The PDK used here is ASAP7 with modified .lib files: the timing, capacitance and power values were changed, while the .lef, .gds and wire RC files are unchanged. All results below are for the modified .lib, and differ from what the original PDK gives.

--- src/rtl/arith_pkg.sv ---
// Shared arithmetic datapath types and constants: default operand width and
// the state encoding of the bit-serial subtractor.
package arith_pkg;

  localparam int ARITH_W = 16;

  typedef enum logic [1:0] {
    IDLE = 2'd0,
    RUN  = 2'd1,
    DONE = 2'd2
  } serial_sub_state_t;

endpackage

--- src/rtl/serial_subtractor_16bit_full_subtractor.sv ---
// One-bit full-subtractor cell: d = x - y - bi, with bo set when that
// subtraction needs a borrow from the next bit.
module full_subtractor (
  input  logic x_i,
  input  logic y_i,
  input  logic bi_i,
  output logic d_o,
  output logic bo_o
);

  assign d_o  = x_i ^ y_i ^ bi_i;
  assign bo_o = (~x_i & y_i) | (~(x_i ^ y_i) & bi_i);

endmodule

--- src/rtl/serial_subtractor_16bit.sv ---
// Bit-serial subtractor computing a - b - bin LSB first through one cell.
// Optional signed-overflow output is enabled with SERIAL_SUB_OVF_EN.
module serial_subtractor_16bit
  import arith_pkg::*;
#(
  parameter int WIDTH = ARITH_W
) (
  input  logic             clk_i,
  input  logic             rst_i,
  input  logic             in_valid_i,
  output logic             in_ready_o,
  input  logic [WIDTH-1:0] a_i,
  input  logic [WIDTH-1:0] b_i,
  input  logic             bin_i,
  output logic             out_valid_o,
  input  logic             out_ready_i,
  output logic [WIDTH-1:0] diff_o,
  output logic             bout_o
`ifdef SERIAL_SUB_OVF_EN
  ,
  output logic             ovf_o
`endif
);

  localparam int CNT_W = $clog2(WIDTH);
  localparam logic [CNT_W-1:0] LAST_BIT = CNT_W'(WIDTH - 1);

  serial_sub_state_t state_q;
  logic              in_ready_q;
  logic              out_valid_q;
  logic [WIDTH-1:0]  a_q;
  logic [WIDTH-1:0]  b_q;
  logic [WIDTH-1:0]  diff_q;
  logic [WIDTH-1:0]  diff_d;
  logic              borrow_q;
  logic [CNT_W-1:0]  cnt_q;
  logic [CNT_W-1:0]  cnt_d;
  logic              cell_d;
  logic              cell_bo;
`ifdef SERIAL_SUB_OVF_EN
  logic              a_msb_q;
  logic              b_msb_q;
  logic              ovf_q;
`endif

  full_subtractor u_cell (
    .x_i  (a_q[0]),
    .y_i  (b_q[0]),
    .bi_i (borrow_q),
    .d_o  (cell_d),
    .bo_o (cell_bo)
  );

  // Result fills from the top so bit 0 ends up at the LSB after WIDTH shifts.
  assign diff_d = {cell_d, diff_q[WIDTH-1:1]};
  assign cnt_d  = cnt_q + CNT_W'(1);

  always_ff @(posedge clk_i) begin
    if (rst_i) begin
      state_q     <= IDLE;
      in_ready_q  <= 1'b0;
      out_valid_q <= 1'b0;
      a_q         <= '0;
      b_q         <= '0;
      diff_q      <= '0;
      borrow_q    <= 1'b0;
      cnt_q       <= '0;
`ifdef SERIAL_SUB_OVF_EN
      a_msb_q     <= 1'b0;
      b_msb_q     <= 1'b0;
      ovf_q       <= 1'b0;
`endif
    end else begin
      case (state_q)
        IDLE: begin
          in_ready_q <= 1'b1;
          if (in_valid_i && in_ready_q) begin
            a_q        <= a_i;
            b_q        <= b_i;
            borrow_q   <= bin_i;
            cnt_q      <= '0;
            in_ready_q <= 1'b0;
            state_q    <= RUN;
`ifdef SERIAL_SUB_OVF_EN
            a_msb_q    <= a_i[WIDTH-1];
            b_msb_q    <= b_i[WIDTH-1];
`endif
          end
        end
        RUN: begin
          a_q      <= {1'b0, a_q[WIDTH-1:1]};
          b_q      <= {1'b0, b_q[WIDTH-1:1]};
          diff_q   <= diff_d;
          borrow_q <= cell_bo;
          cnt_q    <= cnt_d;
          if (cnt_q == LAST_BIT) begin
            state_q     <= DONE;
            out_valid_q <= 1'b1;
`ifdef SERIAL_SUB_OVF_EN
            // The bit produced this cycle is the result sign bit.
            ovf_q       <= (a_msb_q != b_msb_q) && (cell_d != a_msb_q);
`endif
          end
        end
        DONE: begin
          if (out_ready_i) begin
            state_q     <= IDLE;
            out_valid_q <= 1'b0;
            in_ready_q  <= 1'b1;
          end
        end
        default: begin
          state_q     <= IDLE;
          in_ready_q  <= 1'b0;
          out_valid_q <= 1'b0;
        end
      endcase
    end
  end

  assign in_ready_o  = in_ready_q;
  assign out_valid_o = out_valid_q;
  assign diff_o      = diff_q;
  assign bout_o      = borrow_q;
`ifdef SERIAL_SUB_OVF_EN
  assign ovf_o       = ovf_q;
`endif

endmodule
--- config.mk ---
export PLATFORM = asap7
export DESIGN_NAME = serial_subtractor_16bit
export DESIGN_NICKNAME = d
export VERILOG_FILES = /design/src/rtl/arith_pkg.sv /design/src/rtl/serial_subtractor_16bit_full_subtractor.sv /design/src/rtl/serial_subtractor_16bit.sv
export SDC_FILE = /design/constraint.sdc
export NUM_CORES = 1
export LEC_CHECK = 0
export BC_NLDM_LIB_FILES = /design/modified/asap7sc7p5t_AO_RVT_FF_nldm_211120.lib /design/modified/asap7sc7p5t_INVBUF_RVT_FF_nldm_220122.lib /design/modified/asap7sc7p5t_OA_RVT_FF_nldm_211120.lib /design/modified/asap7sc7p5t_SIMPLE_RVT_FF_nldm_211120.lib /design/modified/asap7sc7p5t_SEQ_RVT_FF_nldm_220123.lib
export BUFFER_PORTS_ARGS = -buffer_cell BUFx4_ASAP7_75t_R
export CAP_MARGIN = 20
export CORE_AREA = 1 1 10.1 10.3
export CORNER = BC
export CTS_CLUSTER_DIAMETER = 15
export CTS_CLUSTER_SIZE = 30
export DETAILED_ROUTE_END_ITERATION = 10
export DIE_AREA = 0 0 11.1 11.3
export PLACE_DENSITY_LB_ADDON = 0.08
export SYNTH_ARGS = -nofsm -noshare
export SYNTH_HDL_FRONTEND = slang
export SYNTH_SLANG_ARGS = --single-unit
--- constraint.sdc ---
# times in ps, capacitances in fF
create_clock -name clk_i -period 294 [get_ports clk_i]
set_clock_uncertainty 20 [all_clocks]
set_input_delay 0 -clock clk_i [delete_from_list [all_inputs] [get_ports clk_i]]
set_output_delay 0 -clock clk_i [all_outputs]
set_load 1 [all_outputs]
--- asap7_excerpts/config.mk ---
# Excerpt of asap7/config.mk
# The design's config.mk overrides what is set with ?=.
export DONT_USE_CELLS          = *x1p*_ASAP7* *xp*_ASAP7*
export DONT_USE_CELLS          += SDF* ICG*
export IO_PLACER_H             ?= M4
export IO_PLACER_V             ?= M5
export MIN_ROUTING_LAYER       ?= M2
export MIN_CLK_ROUTING_LAYER   ?= M4
export MAX_ROUTING_LAYER       ?= M7
--- asap7_excerpts/tech.lef ---
# Excerpt of asap7/lef/asap7_tech_1x_201209.lef
LAYER M2
  TYPE ROUTING ;
  DIRECTION HORIZONTAL ;
  WIDTH 0.018 ;
  PITCH 0.045 0.036 ;
END M2
LAYER M3
  TYPE ROUTING ;
  DIRECTION VERTICAL ;
  PITCH 0.036 ;
  WIDTH 0.018 ;
END M3
LAYER M4
  TYPE ROUTING ;
  DIRECTION HORIZONTAL ;
  PITCH 0.048 ;
  WIDTH 0.024 ;
END M4
LAYER M5
  TYPE ROUTING ;
  DIRECTION VERTICAL ;
  PITCH 0.048 ;
  WIDTH 0.024 ;
END M5
LAYER M6
  TYPE ROUTING ;
  DIRECTION HORIZONTAL ;
  PITCH 0.064 ;
  WIDTH 0.032 ;
END M6
LAYER M7
  TYPE ROUTING ;
  DIRECTION VERTICAL ;
  PITCH 0.064 ;
  WIDTH 0.032 ;
  TYPE ROUTING ;
  DIRECTION VERTICAL ;
END M7
# Excerpt of asap7/lef/asap7sc7p5t_28_R_1x_220121a.lef
SITE asap7sc7p5t
  CLASS CORE ;
  SIZE 0.054 BY 0.270 ;
END asap7sc7p5t
--- asap7_excerpts/setRC.tcl ---
# Excerpt of asap7/setRC.tcl
# Resistance in kohm and capacitance in fF, per um of wire. Final timing uses extracted values instead.
set_layer_rc -layer M2 -resistance 4.62311E-02 -capacitance 1.84542E-01
set_layer_rc -layer M3 -resistance 3.63251E-02 -capacitance 1.53955E-01
set_layer_rc -layer M4 -resistance 2.03083E-02 -capacitance 1.89434E-01
set_layer_rc -layer M5 -resistance 1.93005E-02 -capacitance 1.71593E-01
set_layer_rc -layer M6 -resistance 1.18619E-02 -capacitance 1.76146E-01
set_layer_rc -layer M7 -resistance 1.25311E-02 -capacitance 1.47030E-01
set_wire_rc -signal -resistance 3.23151E-02 -capacitance 1.73323E-01
set_wire_rc -clock -resistance 5.13971E-02 -capacitance 1.44549E-01
--- asap7_excerpts/modified/cells.lib ---
/* modified .lib (not the original values) */
/* An excerpt, not the whole library; the values are the modified ones that the flow read. Cells:
   for some kinds of gate, the type with the most total area after synthesis of the first run. It
   also covers part of the worst setup path after layout of the first run. Delay tables are given
   for some arcs of that path, cut to the rows and columns near its slews and loads. Where several
   tables fit an arc's edges, the slowest sets its delay; tables that set no delay on this path are
   left out. Further tables are examples, with their first few index points only. All files have the
   units and conditions of the first. Other cells, attributes and tables are omitted. */
/* /design/modified/asap7sc7p5t_AO_RVT_FF_nldm_211120.lib (modified) */
library (asap7sc7p5t_AO_RVT_FF_nldm_211120) {
  delay_model : table_lookup;
  capacitive_load_unit (1,ff);
  leakage_power_unit : "1pW";
  time_unit : "1ps";
  voltage_unit : "1V";
  input_threshold_pct_fall : 50;
  input_threshold_pct_rise : 50;
  nom_voltage : 0.77;
  output_threshold_pct_fall : 50;
  output_threshold_pct_rise : 50;
  slew_lower_threshold_pct_fall : 10;
  slew_lower_threshold_pct_rise : 10;
  slew_upper_threshold_pct_fall : 90;
  slew_upper_threshold_pct_rise : 90;
  lu_table_template (delay_template_7x7_x1) {
    variable_1 : input_net_transition;
    variable_2 : total_output_net_capacitance;
  }
  power_lut_template (power_template_7x7_x1) {
    variable_1 : input_transition_time;
    variable_2 : total_output_net_capacitance;
  }
  cell (AO21x1_ASAP7_75t_R) {
    area : 0.08748;
    leakage_power () {
      value : 139.426;
    }
    pin (Y) {
      direction : output;
      function : "(A1 * A2) + (B)";
      timing () {
        related_pin : "B";
        timing_sense : positive_unate;
        timing_type : combinational;
        when : "(!A1 * A2)";
        cell_rise (delay_template_7x7_x1) {
          index_1 ("10, 20");
          index_2 ("0.72, 1.44");
          values ( \
            "12.5417, 14.7747", \
            "14.7905, 17.0697" \
          );
        }
      }
      internal_power () {
        related_pin : "B";
        when : "(!A1 * !A2)";
        rise_power (power_template_7x7_x1) {
          index_1 ("5, 10, 20");
          index_2 ("0.72, 1.44, 2.88");
          values ( \
            "0.165669, 0.173463, 0.180222", \
            "0.157714, 0.164127, 0.171123", \
            "0.153056, 0.15887, 0.166258" \
          );
        }
      }
    }
    pin (A1) {
      direction : input;
      capacitance : 0.73781;
      rise_capacitance : 0.73781;
      fall_capacitance : 0.7278;
    }
    pin (A2) {
      direction : input;
      capacitance : 0.754666;
      rise_capacitance : 0.754666;
      fall_capacitance : 0.754461;
    }
    pin (B) {
      direction : input;
      capacitance : 0.755011;
      rise_capacitance : 0.745913;
      fall_capacitance : 0.755011;
    }
  }
}
/* /design/modified/asap7sc7p5t_INVBUF_RVT_FF_nldm_220122.lib (modified) */
library (asap7sc7p5t_INVBUF_RVT_FF_nldm_211120) {
  lu_table_template (delay_template_7x7_x1) {
    variable_1 : input_net_transition;
    variable_2 : total_output_net_capacitance;
  }
  cell (BUFx10_ASAP7_75t_R) {
    area : 0.20412;
    pin (Y) {
      direction : output;
      function : "A";
      timing () {
        related_pin : "A";
        timing_sense : positive_unate;
        timing_type : combinational;
        cell_rise (delay_template_7x7_x1) {
          index_1 ("20, 40, 80, 160");
          index_2 ("11.52, 23.04, 46.08");
          values ( \
            "32.7749, 38.5016, 48.7599", \
            "39.8424, 45.5816, 55.9572", \
            "49.1019, 55.0132, 65.4105", \
            "60.7837, 67.0442, 77.6583" \
          );
        }
      }
    }
    pin (A) {
      direction : input;
      capacitance : 1.36211;
      rise_capacitance : 1.36049;
      fall_capacitance : 1.36211;
    }
  }
  cell (BUFx2_ASAP7_75t_R) {
    area : 0.0729;
    leakage_power () {
      value : 139.166;
    }
    pin (Y) {
      direction : output;
      function : "A";
    }
    pin (A) {
      direction : input;
      capacitance : 0.588583;
      rise_capacitance : 0.588583;
      fall_capacitance : 0.58824;
    }
  }
  cell (INVx1_ASAP7_75t_R) {
    area : 0.04374;
    leakage_power () {
      value : 50.5551;
    }
    pin (Y) {
      direction : output;
      function : "!A";
      timing () {
        related_pin : "A";
        timing_sense : negative_unate;
        timing_type : combinational;
        cell_rise (delay_template_7x7_x1) {
          index_1 ("5, 10, 20");
          index_2 ("0.72, 1.44");
          values ( \
            "6.8984, 9.52142", \
            "8.86151, 11.755", \
            "11.6397, 15.4832" \
          );
        }
      }
    }
    pin (A) {
      direction : input;
      capacitance : 0.635856;
      rise_capacitance : 0.635821;
      fall_capacitance : 0.635856;
    }
  }
}
/* /design/modified/asap7sc7p5t_OA_RVT_FF_nldm_211120.lib (modified) */
library (asap7sc7p5t_OA_RVT_FF_nldm_211120) {
  lu_table_template (delay_template_7x7_x1) {
    variable_1 : input_net_transition;
    variable_2 : total_output_net_capacitance;
  }
  power_lut_template (power_template_7x7_x1) {
    variable_1 : input_transition_time;
    variable_2 : total_output_net_capacitance;
  }
  cell (OA211x2_ASAP7_75t_R) {
    area : 0.11664;
    leakage_power () {
      value : 276.872;
    }
    pin (Y) {
      direction : output;
      function : "(A1 * B * C) + (A2 * B * C)";
      timing () {
        related_pin : "A2";
        timing_sense : positive_unate;
        timing_type : combinational;
        cell_rise (delay_template_7x7_x1) {
          index_1 ("5, 10, 20");
          index_2 ("1.44, 2.88");
          values ( \
            "20.424, 23.5615", \
            "21.7219, 24.8116", \
            "24.7809, 27.8496" \
          );
        }
      }
      internal_power () {
        related_pin : "C";
        when : "(!A1 * A2 * B)";
        rise_power (power_template_7x7_x1) {
          index_1 ("5, 10");
          index_2 ("1.44, 2.88");
          values ( \
            "0.418437, 0.429376", \
            "0.414556, 0.425125" \
          );
        }
      }
    }
    pin (A1) {
      direction : input;
      capacitance : 0.735986;
      rise_capacitance : 0.729829;
      fall_capacitance : 0.735986;
    }
    pin (A2) {
      direction : input;
      capacitance : 0.77577;
      rise_capacitance : 0.775291;
      fall_capacitance : 0.77577;
    }
    pin (B) {
      direction : input;
      capacitance : 0.594343;
      rise_capacitance : 0.594343;
      fall_capacitance : 0.585196;
    }
    pin (C) {
      direction : input;
      capacitance : 0.608275;
      rise_capacitance : 0.608275;
      fall_capacitance : 0.597233;
    }
  }
}
/* /design/modified/asap7sc7p5t_SIMPLE_RVT_FF_nldm_211120.lib (modified) */
library (asap7sc7p5t_SIMPLE_RVT_FF_nldm_250407) {
  lu_table_template (delay_template_7x7) {
    variable_1 : input_net_transition;
    variable_2 : total_output_net_capacitance;
  }
  cell (AND3x1_ASAP7_75t_R) {
    area : 0.08748;
    cell_leakage_power : 132.189;
    leakage_power () {
      value : 132.189;
    }
    pin (Y) {
      direction : output;
      function : "(A * B * C)";
      timing () {
        related_pin : "A";
        timing_sense : positive_unate;
        timing_type : combinational;
        cell_rise (delay_template_7x7) {
          index_1 ("20, 40, 80");
          index_2 ("0.72, 1.44");
          values ( \
            "26.396, 29.8608", \
            "30.9355, 34.435", \
            "37.3654, 40.901" \
          );
        }
      }
    }
    pin (A) {
      direction : input;
      capacitance : 0.607589;
      rise_capacitance : 0.606752;
      fall_capacitance : 0.607589;
    }
    pin (B) {
      direction : input;
      capacitance : 0.569576;
      rise_capacitance : 0.569576;
      fall_capacitance : 0.559187;
    }
    pin (C) {
      direction : input;
      capacitance : 0.600238;
      rise_capacitance : 0.600238;
      fall_capacitance : 0.589135;
    }
  }
  cell (FAx1_ASAP7_75t_R) {
    area : 0.20412;
    cell_leakage_power : 251.594;
    leakage_power () {
      value : 251.594;
    }
    pin (CON) {
      direction : output;
      function : "(!A * !B) + (!A * !CI) + (!B * !CI)";
      timing () {
        related_pin : "A";
        timing_sense : negative_unate;
        timing_type : combinational;
        cell_rise (delay_template_7x7) {
          index_1 ("5, 10");
          index_2 ("0.72, 1.44");
          values ( \
            "20.6478, 26.2042", \
            "22.6386, 28.2137" \
          );
        }
      }
    }
    pin (SN) {
      direction : output;
      function : "(A * B * !CI) + (A * !B * CI) + (!A * B * CI) + (!A * !B * !CI)";
    }
    pin (A) {
      direction : input;
      capacitance : 2.77886;
      rise_capacitance : 2.77886;
      fall_capacitance : 2.7763;
    }
    pin (B) {
      direction : input;
      capacitance : 3.04909;
      rise_capacitance : 3.04465;
      fall_capacitance : 3.04909;
    }
    pin (CI) {
      direction : input;
      capacitance : 2.24575;
      rise_capacitance : 2.24269;
      fall_capacitance : 2.24575;
    }
  }
  cell (NAND2x1_ASAP7_75t_R) {
    area : 0.08748;
    cell_leakage_power : 110.264;
    leakage_power () {
      value : 110.264;
    }
    pin (Y) {
      direction : output;
      function : "(!A) + (!B)";
      timing () {
        related_pin : "A";
        timing_sense : negative_unate;
        timing_type : combinational;
        cell_rise (delay_template_7x7) {
          index_1 ("5, 10");
          index_2 ("0.72, 1.44, 2.88");
          values ( \
            "8.53043, 10.7329, 15.0142", \
            "10.3334, 12.549, 16.8595" \
          );
        }
      }
    }
    pin (A) {
      direction : input;
      capacitance : 1.34872;
      rise_capacitance : 1.34872;
      fall_capacitance : 1.30664;
    }
    pin (B) {
      direction : input;
      capacitance : 1.35069;
      rise_capacitance : 1.34868;
      fall_capacitance : 1.35069;
    }
  }
  cell (OR3x1_ASAP7_75t_R) {
    area : 0.08748;
    cell_leakage_power : 186.385;
    leakage_power () {
      value : 186.385;
    }
    pin (Y) {
      direction : output;
      function : "(A) + (B) + (C)";
      timing () {
        related_pin : "A";
        timing_sense : positive_unate;
        timing_type : combinational;
        cell_rise (delay_template_7x7) {
          index_1 ("5, 10, 20");
          index_2 ("0.72, 1.44, 2.88");
          values ( \
            "13.081, 15.8066, 20.9152", \
            "14.9238, 17.6528, 22.7712", \
            "17.4408, 20.2091, 25.3976" \
          );
        }
      }
    }
    pin (A) {
      direction : input;
      capacitance : 0.647158;
      rise_capacitance : 0.647158;
      fall_capacitance : 0.645942;
    }
    pin (B) {
      direction : input;
      capacitance : 0.607055;
      rise_capacitance : 0.595445;
      fall_capacitance : 0.607055;
    }
    pin (C) {
      direction : input;
      capacitance : 0.639805;
      rise_capacitance : 0.626831;
      fall_capacitance : 0.639805;
    }
  }
}
/* /design/modified/asap7sc7p5t_SEQ_RVT_FF_nldm_220123.lib (modified) */
library (asap7sc7p5t_SEQ_RVT_FF_nldm_220123) {
  lu_table_template (delay_template_7x7) {
    variable_1 : input_net_transition;
    variable_2 : total_output_net_capacitance;
  }
  power_lut_template (passive_power_template_7x1) {
    variable_1 : input_transition_time;
  }
  cell (DFFHQNx1_ASAP7_75t_R) {
    area : 0.2916;
    leakage_power () {
      value : 233.582;
    }
    pin (QN) {
      direction : output;
      function : "IQN";
    }
    pin (CLK) {
      direction : input;
      capacitance : 0.54811;
      rise_capacitance : 0.543321;
      fall_capacitance : 0.54811;
      internal_power () {
        when : "(!D * !QN)";
        fall_power (passive_power_template_7x1) {
          index_1 ("5, 10, 20");
          values ( \
            "0.992716, 0.984703, 0.977571" \
          );
        }
      }
    }
    pin (D) {
      direction : input;
      capacitance : 0.652417;
      rise_capacitance : 0.652417;
      fall_capacitance : 0.650219;
    }
    ff (IQN,IQNN) {
      clocked_on : "CLK";
      next_state : "!D";
    }
  }
  cell (DFFHQNx3_ASAP7_75t_R) {
    area : 0.32076;
    pin (QN) {
      direction : output;
      function : "IQN";
      timing () {
        related_pin : "CLK";
        timing_sense : non_unate;
        timing_type : rising_edge;
        cell_rise (delay_template_7x7) {
          index_1 ("20, 40");
          index_2 ("5.76, 11.52, 23.04");
          values ( \
            "90.8724, 103.944, 124.742", \
            "96.9433, 110.019, 130.812" \
          );
        }
      }
    }
    pin (CLK) {
      direction : input;
      capacitance : 0.548283;
      rise_capacitance : 0.543913;
      fall_capacitance : 0.548283;
    }
    pin (D) {
      direction : input;
      capacitance : 0.652723;
      rise_capacitance : 0.652723;
      fall_capacitance : 0.650492;
    }
    ff (IQN,IQNN) {
      clocked_on : "CLK";
      next_state : "!D";
    }
  }
}
(results with the modified .lib)
After elaboration in Yosys (flattened, before gate mapping)
Index checks and enable logic that the tools add are counted.
{"block": "classes", "n_addsub": 1, "n_eq_ne": 6, "muxes": 18, "bitwise": 9, "reduce_logical": 7}
{"op": "$pmux 16 s2", "n": 2}
{"op": "$mux 16", "n": 2}
{"op": "$pmux 4 s2", "n": 1}
{"op": "$mux 2", "n": 3}
{"op": "$ne 2x2->1 const B", "n": 3}
{"op": "$pmux 1 s3", "n": 2}
{"op": "$pmux 2 s3", "n": 1}
{"op": "$reduce_and 3->1", "n": 2}
{"op": "$mux 1", "n": 5}
{"op": "$add 4x1->4 const B", "n": 1}
{"op": "$eq 4x4->1 const B", "n": 1}
{"op": "$mux 4", "n": 1}
{"op": "$not 1->1", "n": 4}
{"op": "$reduce_and 2->1", "n": 2}
{"op": "$and 1x1->1", "n": 2}
{"op": "$eq 2x1->1 const B", "n": 1}
{"op": "$eq 2x2->1 const B", "n": 1}
{"op": "$logic_not 2->1", "n": 1}
{"op": "$pmux 1 s2", "n": 1}
{"op": "$reduce_bool 2->1", "n": 1}
{"op": "$xor 1x1->1", "n": 2}
{"op": "$logic_and 1x1->1", "n": 1}
{"op": "$or 1x1->1", "n": 1}
{"block": "totals", "ff_bits": 57, "inputBits": 37, "out_inout_bits": 19, "word_cells": 49}

Longest topological paths before layout
Gate-level depths: netlist of the first run.
{"block": "logic_depth", "ltp_word": 5, "depth_mapped": 6, "depth_no_buf": 6}

Modules after synthesis
From an unflattened synthesis of the first run, not the netlist that was laid out.
{"block": "unflattened", "cells_unflattened": 349, "hier_area_um2": 43.259}
{"module": "serial_subtractor_16bit", "instances": 1, "cells_per_inst": 346, "area_each_um2": 42.909, "seq_area_each_um2": 16.621}
{"module": "full_subtractor", "instances": 1, "cells_per_inst": 3, "area_each_um2": 0.350, "seq_area_each_um2": 0.000}

Worst setup path before layout of the first run
No wires, ideal clock.
{"block": "synth_timing", "kind": "reg-to-reg", "startpoint": "reg state_q[0]", "endpoint": "reg a_q[0]", "setup_time_ps": 24.6, "arrival_time_ps": 223.0, "t_required_ps": 249.4, "slack_ps": 26.3, "stages_incl_launch_ff": 7, "path_buffers": 2, "period_less_slack_ps": 267.7, "path_cell_list": "DFFHQNx1 INVx4 AO21x1 BUFx6f NAND2x2 BUFx6f OA211x2"}
{"block": "synth_between", "elab_chain_len": 3, "word_cells_on_any_way": 6, "cone_classes": "eq/ne: 2; mux: 1; reduce/logical: 3"}
{"element": "start: declaration", "line": "serial_subtractor_16bit.sv:28", "text": "serial_sub_state_t state_q;"}
{"element": "start signal: assignment", "line": "serial_subtractor_16bit.sv:60", "text": "state_q <= IDLE;"}
{"element": "start signal: assignment", "line": "serial_subtractor_16bit.sv:83", "text": "state_q <= RUN;"}
{"element": "start signal: assignment", "line": "serial_subtractor_16bit.sv:97", "text": "state_q <= DONE;"}
{"element": "$eq 2x1->1 or $logic_not 2->1 (tied branches)", "line": "serial_subtractor_16bit.sv:74", "text": "case (state_q)"}
{"element": "$reduce_bool 2->1 (no source line) or $ne 2x2->1 (tied branches)"}
{"element": "$reduce_and 2->1 (no source line)"}
{"element": "end signal: assignment", "line": "serial_subtractor_16bit.sv:78", "text": "a_q <= a_i;"}
{"element": "end signal: assignment", "line": "serial_subtractor_16bit.sv:91", "text": "a_q <= {1'b0, a_q[WIDTH-1:1]};"}
{"element": "end: declaration", "line": "serial_subtractor_16bit.sv:31", "text": "logic [WIDTH-1:0] a_q;"}
Several ways; a longest one is shown, not always the timed one.
A chain may end at the register's enable or synchronous reset.

Worst setup path in the final report of the first run
{"block": "layout_timing", "startpoint": "reg state_q[1]", "endpoint": "reg a_q[2]"}
The elaborated chain is that of the path after synthesis.

The excerpt's cells in the synthesized netlist of the first run
{"cell_type": "DFFHQNx1", "n": 57, "total_area_um2": 16.621}
{"cell_type": "AO21x1", "n": 80, "total_area_um2": 6.998}
{"cell_type": "OA211x2", "n": 49, "total_area_um2": 5.715}
{"cell_type": "AND3x1", "n": 34, "total_area_um2": 2.974}
{"cell_type": "INVx1", "n": 56, "total_area_um2": 2.449}
{"cell_type": "BUFx2", "n": 19, "total_area_um2": 1.385}
{"cell_type": "NAND2x1", "n": 4, "total_area_um2": 0.350}
{"cell_type": "OR3x1", "n": 4, "total_area_um2": 0.350}
{"cell_type": "FAx1", "n": 1, "total_area_um2": 0.204}
{"cell_type": "other types (16)", "n": 37, "total_area_um2": 4.359}
{"cell_type": "all cells", "n": 341, "total_area_um2": 41.407}

Worst setup path after layout of the first run, arc by arc
With extracted wires. A load is pins plus wire; the timer also models wire resistance, so a delay can differ from the table's value at that load.
{"block": "layout_launch", "kind": "reg-to-reg", "launch_clock_arrival_ps": 69.4}
{"cell_type": "DFFHQNx3", "pins": "CLK->QN", "edges": "rise->rise", "wire_delay_in_ps": 0.0, "input_transition_ps": 34.5, "load_fF": 8.19, "arc_delay_ps": 100.5, "t_out_ps": 169.9}
{"cell_type": "BUFx10", "pins": "A->Y", "edges": "rise->rise", "wire_delay_in_ps": 0.4, "input_transition_ps": 52.7, "load_fF": 39.12, "arc_delay_ps": 49.0, "t_out_ps": 219.3}
{"cell_type": "AND3x1", "pins": "A->Y", "edges": "rise->rise", "wire_delay_in_ps": 16.1, "input_transition_ps": 70.9, "load_fF": 0.90, "arc_delay_ps": 36.8, "t_out_ps": 272.2}
{"cell_type": "AO21x1", "pins": "B->Y", "edges": "rise->rise", "wire_delay_in_ps": 0.1, "input_transition_ps": 14.8, "load_fF": 0.89, "arc_delay_ps": 14.1, "t_out_ps": 286.4}
{"cell_type": "BUFx2", "pins": "A->Y", "edges": "rise->rise", "wire_delay_in_ps": 0.1, "input_transition_ps": 9.8, "load_fF": 1.00, "arc_delay_ps": 20.4, "t_out_ps": 306.8}
{"cell_type": "OA211x2", "pins": "A2->Y", "edges": "rise->rise", "wire_delay_in_ps": 0.1, "input_transition_ps": 9.4, "load_fF": 0.68, "arc_delay_ps": 19.9, "t_out_ps": 326.9}
{"block": "layout_capture", "arrival_time_ps": 326.9, "t_required_ps": 329.3, "slack_ps": 2.3}

(results with the modified .lib)
==> impl_metrics.toml, run 1 <==
[run_status]
outcome = "completed"

[synthesis]
async_flop_share_pct = 0
yosysUniqueCellTypes = 25
ys_top_cells_by_count = "AO21x1 (80), DFFHQNx1 (57), INVx1 (56), OA211x2 (49), AND3x1 (34)"
yosysMostFrequentCell = "AO21x1"
syn_nets = 379
synth_seq_area_share_pct = 40.1
netlist.area_leader.share_pct = 40.1
avgSynthCellArea_sq_um = 0.121
ys_ff_latch = 57
synthFlopType = "DFFHQNx1"
ys_top_cells_by_area = "DFFHQNx1 (40%), AO21x1 (17%), OA211x2 (14%)"
yosysWarnings = 1
syn_inst = 341
synth_top_area_cell = "DFFHQNx1"
netlist_area_sq_um = 41.4

[critical_path]
path_cells = "BUFx10, AND3x1, AO21x1, BUFx2, OA211x2"
reg2reg_from = "state_q[1]"
max_stage_delay_ps = 101
rrSetupSlack_ps = 2
arrival_ps = 327
reg2reg_depth = 5
worstSetupPathType = "reg2reg"
endpoint_kind = "flip-flop"
cp.required_ps = 329
r2r-end = "a_q[2]"
crit_fanout = 49
crit_slowest_cell = "DFFHQNx3"
start_kind = "flip-flop"

[timing]
tns_ps = 0
setup_violations = 0
fmax_mhz = 3430
fin_crit_ps = 292
final-hold-violation-count = 0
rsz0062_at_grt = "false"
maxSlewHeadroom_pct = 61.4
drv_slew = 0
setup_ws_ps = 2.33
tightest_slew_ps = 123
fin_crit_sh_pct = 99.2

[routing]
dr.pass1.iters = 4
post_drt_wl_per_cell_microns = 1.56
wl_microns = 897
ant_nets = 0
vias = 3697
avgViaCountPerCell = 6.43
drtIter0Drc = 144
drc = 0

[cts]
clockBufferDepth = 2
clkLatencyLatePin_ps = 72
clock_sinks = 57
cts_tree = "built"
cts_buffers = 9
cts_setup_buffers = 0
cts_root_buffer = "BUFx2"
cts.clk_slew.worst_paths_ps = 39
htreeDepth = 3

[final_layout]
syn2layout_area_growth_pct = 37.9
diodes = 0
fin_nets = 540
drive_above_1_share_pct = 51.7

[global_routing]
groute.usage.overall_pct = 9.12
grt-ovfl-total = 0
grt_pass1_wl_mm = 1.49
grt_pass1_vias = 3606
grt_max_degree = 50

[power]
ir_drop_mv = 4.15
power_leakage_uw = 0.0623
p_per_area_nw_per_um2 = 17600

[hold_path]
hp-class = "in2reg"
holdPathEnd = "b_q[5]"
hold_depth = 6
min_from = "b_i[5]"

[floorplan]
fp.dieH_microns = 11.3
io_pins = 56
die-area_sq_um = 125
rows = 34
die_x_microns = 11.1
core_sq_um = 83.3
start_util_pct = 49.7

[placed_design]
port_buffers = 55
gp_congestion = 0.536
dp_hpwl_microns = 536
dp_slack_ps = 24.2

[run]
maxCapViolations = 0
metrics by stage:
step | total power (uW) | cells | utilization [%] | instance area (sq um) | hold WS (ps)
after floorplan | 714 | 341 | - | 41.4 | -18.3
after global placement | 761 | 446 | 57.1 | 47.6 | 3.03
after detailed placement | 762 | 446 | 57.1 | 47.6 | 3.15
after CTS | 1000 | 565 | 67.6 | 56.3 | -49.2
after global routing | 1030 | 575 | 68.6 | 57.1 | 1.76
final | 1010 | 575 | 68.6 | 57.1 | 4.49
critical path, delay by kind of cell (launching register included):
family	cells	cell delay [ps]
compound gates	2	34
buf+inv	2	69
flops	1	101
simple gates	1	37
cell type report:
class                           count  area, sq um
Tap cell                           68         1.98
Timing Repair Buffer              184         15.6
Fill cell                         472         26.2
Inverter                           58         2.60
Sequential cell                    57         16.7
Clock buffer                       12        0.919
Multi-Input combinational cell    192         19.1
Clock inverter                      4        0.306
kinds of logic after synthesis:
logic type,count (synthesis),share of synthesized area (%)
AO/OA/AOI/OAI,143,35.1
adder cells (fa/ha/maj),1,0.493
buffers and inverters,92,14.0
flip-flops,57,40.1
AND/OR/NAND/NOR,48,10.3
power by group:
group | switching (uW) | internal (uW) | leakage [uW] | total (uW)
Sequential | 10.1 | 460 | 0.0145 | 471
Clock | 115 | 89.3 | 0.00123 | 204
Combinational | 115 | 215 | 0.0466 | 331
repair_timing:
item,in CTS,in global routing
resized for setup,0,1
hold buffers,103,10
setup endpoints to repair,0,9
endpoints found under the hold margin,38,7
per-layer routing:
layer / routed length (microns) / GRT usage, % / up-vias / share of wire [%]
M1: - / - / 1492 / -
M2: 330 / 19.2 / 1949 / 37
M3: 438 / 18.8 / 217 / 49
M4: 93 / 3.20 / 39 / 10
M5: 34 / 3.28 / 0 / 3.8
M6: 0 / 0 / 0 / 0
M7: 0 / 0 / - / 0
state kept, by name (all words and copies together), names as in the netlist:
| name | cells |
|---|---|
| a_q | 16 |
| b_q | 16 |
| bout_o | 1 |
| cnt_q | 4 |
| diff_o | 16 |
| in_ready_o | 1 |
| out_valid_o | 1 |
| state_q | 2 |
layout by cell type (no fill, tap or decap), drive strengths merged, types with 3 or more instances in the layout:
master / n
OA211: 49
INV: 62
OAI21: 3
NAND2: 5
DFFHQN: 57
OR3: 4
AO21: 80
AOI21: 5
OR2: 3
BUF: 196
AND3: 34
how the worst max path moves through the flow:
stage                    start  depth (start not counted)       end
detailed placement  state_q[1]                          4  cnt_q[3]
finish              state_q[1]                          5    a_q[2]
CTS                 state_q[1]                          5    a_q[5]
floorplan           state_q[0]                          6    a_q[0]
global route        state_q[1]                          5    b_q[9]
global placement    state_q[1]                          4  cnt_q[3]
No activity file was read; power rests on OpenSTA's default activity.
==> run 2, diff against run 1 <==
--- a/config.mk
+++ b/config.mk
@@ -8,12 +8,12 @@
 export BC_NLDM_LIB_FILES = /design/modified/asap7sc7p5t_AO_RVT_FF_nldm_211120.lib /design/modified/asap7sc7p5t_INVBUF_RVT_FF_nldm_220122.lib /design/modified/asap7sc7p5t_OA_RVT_FF_nldm_211120.lib /design/modified/asap7sc7p5t_SIMPLE_RVT_FF_nldm_211120.lib /design/modified/asap7sc7p5t_SEQ_RVT_FF_nldm_220123.lib
 export BUFFER_PORTS_ARGS = -buffer_cell BUFx4_ASAP7_75t_R
 export CAP_MARGIN = 20
-export CORE_AREA = 1 1 10.1 10.3
+export CORE_AREA = 1.5 1.5 10.6 10.8
 export CORNER = BC
 export CTS_CLUSTER_DIAMETER = 15
 export CTS_CLUSTER_SIZE = 30
 export DETAILED_ROUTE_END_ITERATION = 10
-export DIE_AREA = 0 0 11.1 11.3
+export DIE_AREA = 0 0 12.1 12.3
 export PLACE_DENSITY_LB_ADDON = 0.08
 export SYNTH_ARGS = -nofsm -noshare
 export SYNTH_HDL_FRONTEND = slang
(results with the modified .lib)
==> impl_metrics.toml, run 2 (same netlist as run 1, synthesis figures left out) <==
[run_status]
outcome = "completed"

[routing]
dr.pass1.iters = 4
wl_m4_microns = 81
drtIter0Drc = 104
wl_m2_microns = 352
ant_nets = 0
drc = 0
post_drt_wl_per_cell_microns = 1.62
avgViaCountPerCell = 6.39
vias = 3679
m3_length_microns = 451
wl_microns = 931

[power]
power_leakage_uw = 0.0627
ir_drop_mv = 4.49
p_per_area_nw_per_um2 = 17600

[placed_design]
dp_hpwl_microns = 553
gp_congestion = 0.512
port_buffers = 55
dpl_cell_area_sq_um = 47.5
dp_slack_ps = 22.9

[cts]
clock_sinks = 57
cts_setup_buffers = 0
cts_buffers = 9
clkLatencyLatePin_ps = 70
htreeDepth = 3
cts_tree = "built"
post_cts_resized = 0
cts.clk_slew.worst_paths_ps = 34
postCtsHoldBufs = 102
cts_root_buffer = "BUFx2"
clockBufferDepth = 2

[hold_path]
hold_depth = 6
hp-class = "in2reg"

[global_routing]
grt-ovfl-total = 0
groute.usage.overall_pct = 7.63
grt_pass1_wl_mm = 1.52
grt_max_degree = 36
grt_pass1_vias = 3481

[floorplan]
io_pins = 56
die_x_microns = 12.1
fp.dieH_microns = 12.3
start_util_pct = 49.7
die-area_sq_um = 149
core_sq_um = 83.3
rows = 34

[timing]
tightest_slew_ps = 125
tns_ps = 0
rsz0062_at_grt = "false"
drv_slew = 0
maxSlewHeadroom_pct = 60.8
fin_crit_sh_pct = 98.0
setup_ws_ps = 5.90
fin_crit_ps = 288
fmax_mhz = 3470
setup_violations = 0
final-hold-violation-count = 0

[final_layout]
fillers = 470
syn2layout_area_growth_pct = 38.0
regArea_sq_um = 16.7
final_common_cell = "BUFx2"
mostFrequentLayoutCells = "BUFx2 (126), AO21x1 (80), INVx1 (56), DFFHQNx1 (56), BUFx4 (55)"
diodes = 0
multi_input_area_sq_um = 19.1
drive_above_1_share_pct = 51.8
fin_nets = 541
design_area_sq_um = 57.1

[critical_path]
arrival_ps = 324
cp.required_ps = 330
reg2reg_depth = 5
start_kind = "flip-flop"
worstSetupPathType = "reg2reg"
crit_fanout = 27
endpoint_kind = "flip-flop"

[run]
maxCapViolations = 0
==> run 2: cell count changes in the layout (fill, tap and decap cells not counted), sizes merged <==
cell  delta
BUF      +2
INV      -1
==> run 2: stage by stage <==
step	util [%]	hold slack (ps)	total power, uW	std cells
global placement	57.0	3.28	759	445
CTS	67.5	-49.4	1000	563
detailed placement	57.0	3.41	760	445
floorplan	-	-18.3	714	341
global route	68.6	3.52	1030	576
finish	68.6	6.82	1010	576
==> run 2: final timing paths <==
path | start | endpoint | slack [ps]
setup / recovery | state_q[1] | a_q[10] | 6
hold / removal | a_i[7] | a_q[7] | 7
setup reg to reg | state_q[1] | a_q[10] | 6
hold reg to reg | diff_o[2] | diff_o[1] | 56
==> run 2: power by group <==
group | internal (uW) | leakage [uW] | switching (uW)
clock | 96.7 | 0.00127 | 113
sequential | 460 | 0.0145 | 10.0
combinational | 213 | 0.0469 | 115
==> run 2: area by class of cell <==
type                            count  area share [%]
Clock buffer                       13            1.81
Clock inverter                      3           0.383
Inverter                           58            4.54
Multi-Input combinational cell    192            33.4
Sequential cell                    57            29.1
Tap cell                           68            3.47
Timing Repair Buffer              185            27.3
==> run 2: routing by layer <==
layer | track usage, % | part of all wire (%) | up-vias
M1 | - | - | 1494
M2 | 16.4 | 38 | 1943
M3 | 15.1 | 48 | 199
M4 | 2.59 | 8.7 | 43
M5 | 3.16 | 4.8 | 0
M6 | 0 | 0 | 0
M7 | 0 | 0 | -
==> run 2: critical path: stages, from the launching register on <==
cell and delay [ps]:
DFFHQNx3 115, BUFx6f 46, AND3x1 33, AO21x1 14, BUFx2 20, OA211x2 20
==> run 3, diff against run 2 <==
--- a/config.mk
+++ b/config.mk
@@ -8,12 +8,12 @@
 export BC_NLDM_LIB_FILES = /design/modified/asap7sc7p5t_AO_RVT_FF_nldm_211120.lib /design/modified/asap7sc7p5t_INVBUF_RVT_FF_nldm_220122.lib /design/modified/asap7sc7p5t_OA_RVT_FF_nldm_211120.lib /design/modified/asap7sc7p5t_SIMPLE_RVT_FF_nldm_211120.lib /design/modified/asap7sc7p5t_SEQ_RVT_FF_nldm_220123.lib
 export BUFFER_PORTS_ARGS = -buffer_cell BUFx4_ASAP7_75t_R
 export CAP_MARGIN = 20
-export CORE_AREA = 1.5 1.5 10.6 10.8
+export CORE_AREA = 1 1 11.3 11.5
 export CORNER = BC
 export CTS_CLUSTER_DIAMETER = 15
 export CTS_CLUSTER_SIZE = 30
 export DETAILED_ROUTE_END_ITERATION = 10
-export DIE_AREA = 0 0 12.1 12.3
+export DIE_AREA = 0 0 12.3 12.5
 export PLACE_DENSITY_LB_ADDON = 0.08
 export SYNTH_ARGS = -nofsm -noshare
 export SYNTH_HDL_FRONTEND = slang
(results with the modified .lib)
==> impl_metrics.toml, run 3 (same netlist as run 1, synthesis figures left out) <==
[run_status]
outcome = "completed"

[cts]
htreeDepth = 3
clkLatencyLatePin_ps = 71
cts_root_buffer = "BUFx2"
clockBufferDepth = 2
clock_sinks = 57
cts_tree = "built"
cts_buffers = 9
post_cts_resized = 0
cts.clk_slew.worst_paths_ps = 38

[floorplan]
core_sq_um = 105
rows = 38
io_pins = 56
die_x_microns = 12.3
fp.dieH_microns = 12.5
die-area_sq_um = 154
start_util_pct = 39.3

[timing]
rsz0062_at_grt = "false"
setup_violations = 0
whs_ps = 5.49
maxSlewHeadroom_pct = 62.3
drv_slew = 0
fin_crit_sh_pct = 98.2
tns_ps = 0
fmax_mhz = 3460
tightest_slew_ps = 121
fin_crit_ps = 289
final-hold-violation-count = 0

[power]
power_frac_comb_pct = 32.5
p_int_uw = 759
swShare_pct = 24.7
seqPwrFrac_pct = 46.7
power_leakage_uw = 0.0622
ir_drop_mv = 5.48
finalPower_uw = 1010
power_frac_clock_pct = 20.9
p_sw_uw = 249
p_per_area_nw_per_um2 = 17600

[critical_path]
r2r-end = "b_q[12]"
cp.required_ps = 330
arrival_ps = 325
reg2reg_depth = 5
crit_fanout = 42
start_kind = "flip-flop"
endpoint_kind = "flip-flop"
reg2reg_from = "state_q[1]"
worstSetupPathType = "reg2reg"
rrSetupSlack_ps = 5

[routing]
vias = 3684
drc = 0
drtIter0Drc = 117
post_drt_wl_per_cell_microns = 1.57
wl_microns = 916
dr.pass1.iters = 4
avgViaCountPerCell = 6.32
wl_m2_microns = 387
wl_m4_microns = 70
ant_nets = 0
m3_length_microns = 422

[final_layout]
drive_above_1_share_pct = 51.9
mostFrequentLayoutCells = "BUFx2 (123), AO21x1 (80), DFFHQNx1 (56), INVx1 (55), BUFx4 (55)"
syn2layout_area_growth_pct = 38.4
diodes = 0
fin_nets = 540
fin_cells = 583
fillers = 614
final_common_cell = "BUFx2"
final_util_pct = 54.4

[placed_design]
gp_congestion = 0.519
port_buffers = 55
dp_hpwl_microns = 552
dp.cells = 452

[hold_path]
min_from = "a_i[7]"
hp-class = "in2reg"
holdPathEnd = "a_q[7]"
hold_depth = 6

[global_routing]
grt_max_degree = 43
groute.usage.overall_pct = 7.49
grt_pass1_wl_mm = 1.50
grt-ovfl-total = 0
grt_pass1_vias = 3536

[run]
maxCapViolations = 0
==> run 3: cell types whose count changed in the layout (fill, tap and decap cells not counted) <==
cell and delta:
BUFx4f -1, INVx4 +3, INVx1 -1, INVx2 +1, BUFx2 -3
==> run 3: final cells by class <==
class / count / area [sq um] / share of cell area (%)
Timing Repair Buffer: 184 / 15.5 / 27.1
Multi-Input combinational cell: 192 / 19.1 / 33.2
Tap cell: 76 / 2.22 / 3.87
Clock buffer: 10 / 0.773 / 1.35
Sequential cell: 57 / 16.7 / 29.1
Inverter: 58 / 2.61 / 4.55
Clock inverter: 6 / 0.481 / 0.839
==> run 3: worst max-delay path by stage <==
stage | to | startpoint
2_1_floorplan | a_q[0] | state_q[0]
3_3_place_gp | cnt_q[3] | state_q[1]
3_5_place_dp | cnt_q[3] | state_q[1]
4_1_cts | a_q[9] | state_q[1]
5_1_grt | a_q[4] | state_q[1]
6_report | b_q[12] | state_q[1]
==> run 3: stage by stage <==
stage	setup WS (ps)	area [sq um]
after floorplan	26.3	41.4
after global placement	23.6	47.7
after detailed placement	21.4	47.7
after CTS	8.63	56.3
after global routing	1.19	57.3
final	5.30	57.3
==> run 3: per-layer routing <==
layer  vias up  global-route usage (%)  part of all wire, %
M7           -                       0                    0
M4          36                    2.12                  7.6
M2        1972                    16.9                   42
M1        1492                       -                    -
M3         184                    14.8                   46
M5           0                    2.75                  3.8
M6           0                       0                    0
==> run 3: timing repair <==
item / 4_1_cts / 5_1_grt
hold buffers: 101 / 13
setup buffers: 0 / 1
hold endpoints to repair: 55 / 6
setup endpoints to repair: 0 / 6
==> run 3: power groups by stage <==
| stage | clock network [uW] | logic [uW] | registers (uW) |
|---|---|---|---|
| after floorplan | 0 | 229 | 485 |
| after global placement | 0 | 274 | 485 |
| after detailed placement | 0 | 274 | 486 |
| after CTS | 214 | 323 | 471 |
| after global routing | 223 | 340 | 472 |
| final | 210 | 327 | 470 |
==> run 3: critical path, stage by stage, from the launching register on <==
cell and delay (ps):
DFFHQNx3 104, BUFx6f 51, AND3x1 36, AO21x1 13, BUFx2 20, OA211x2 20
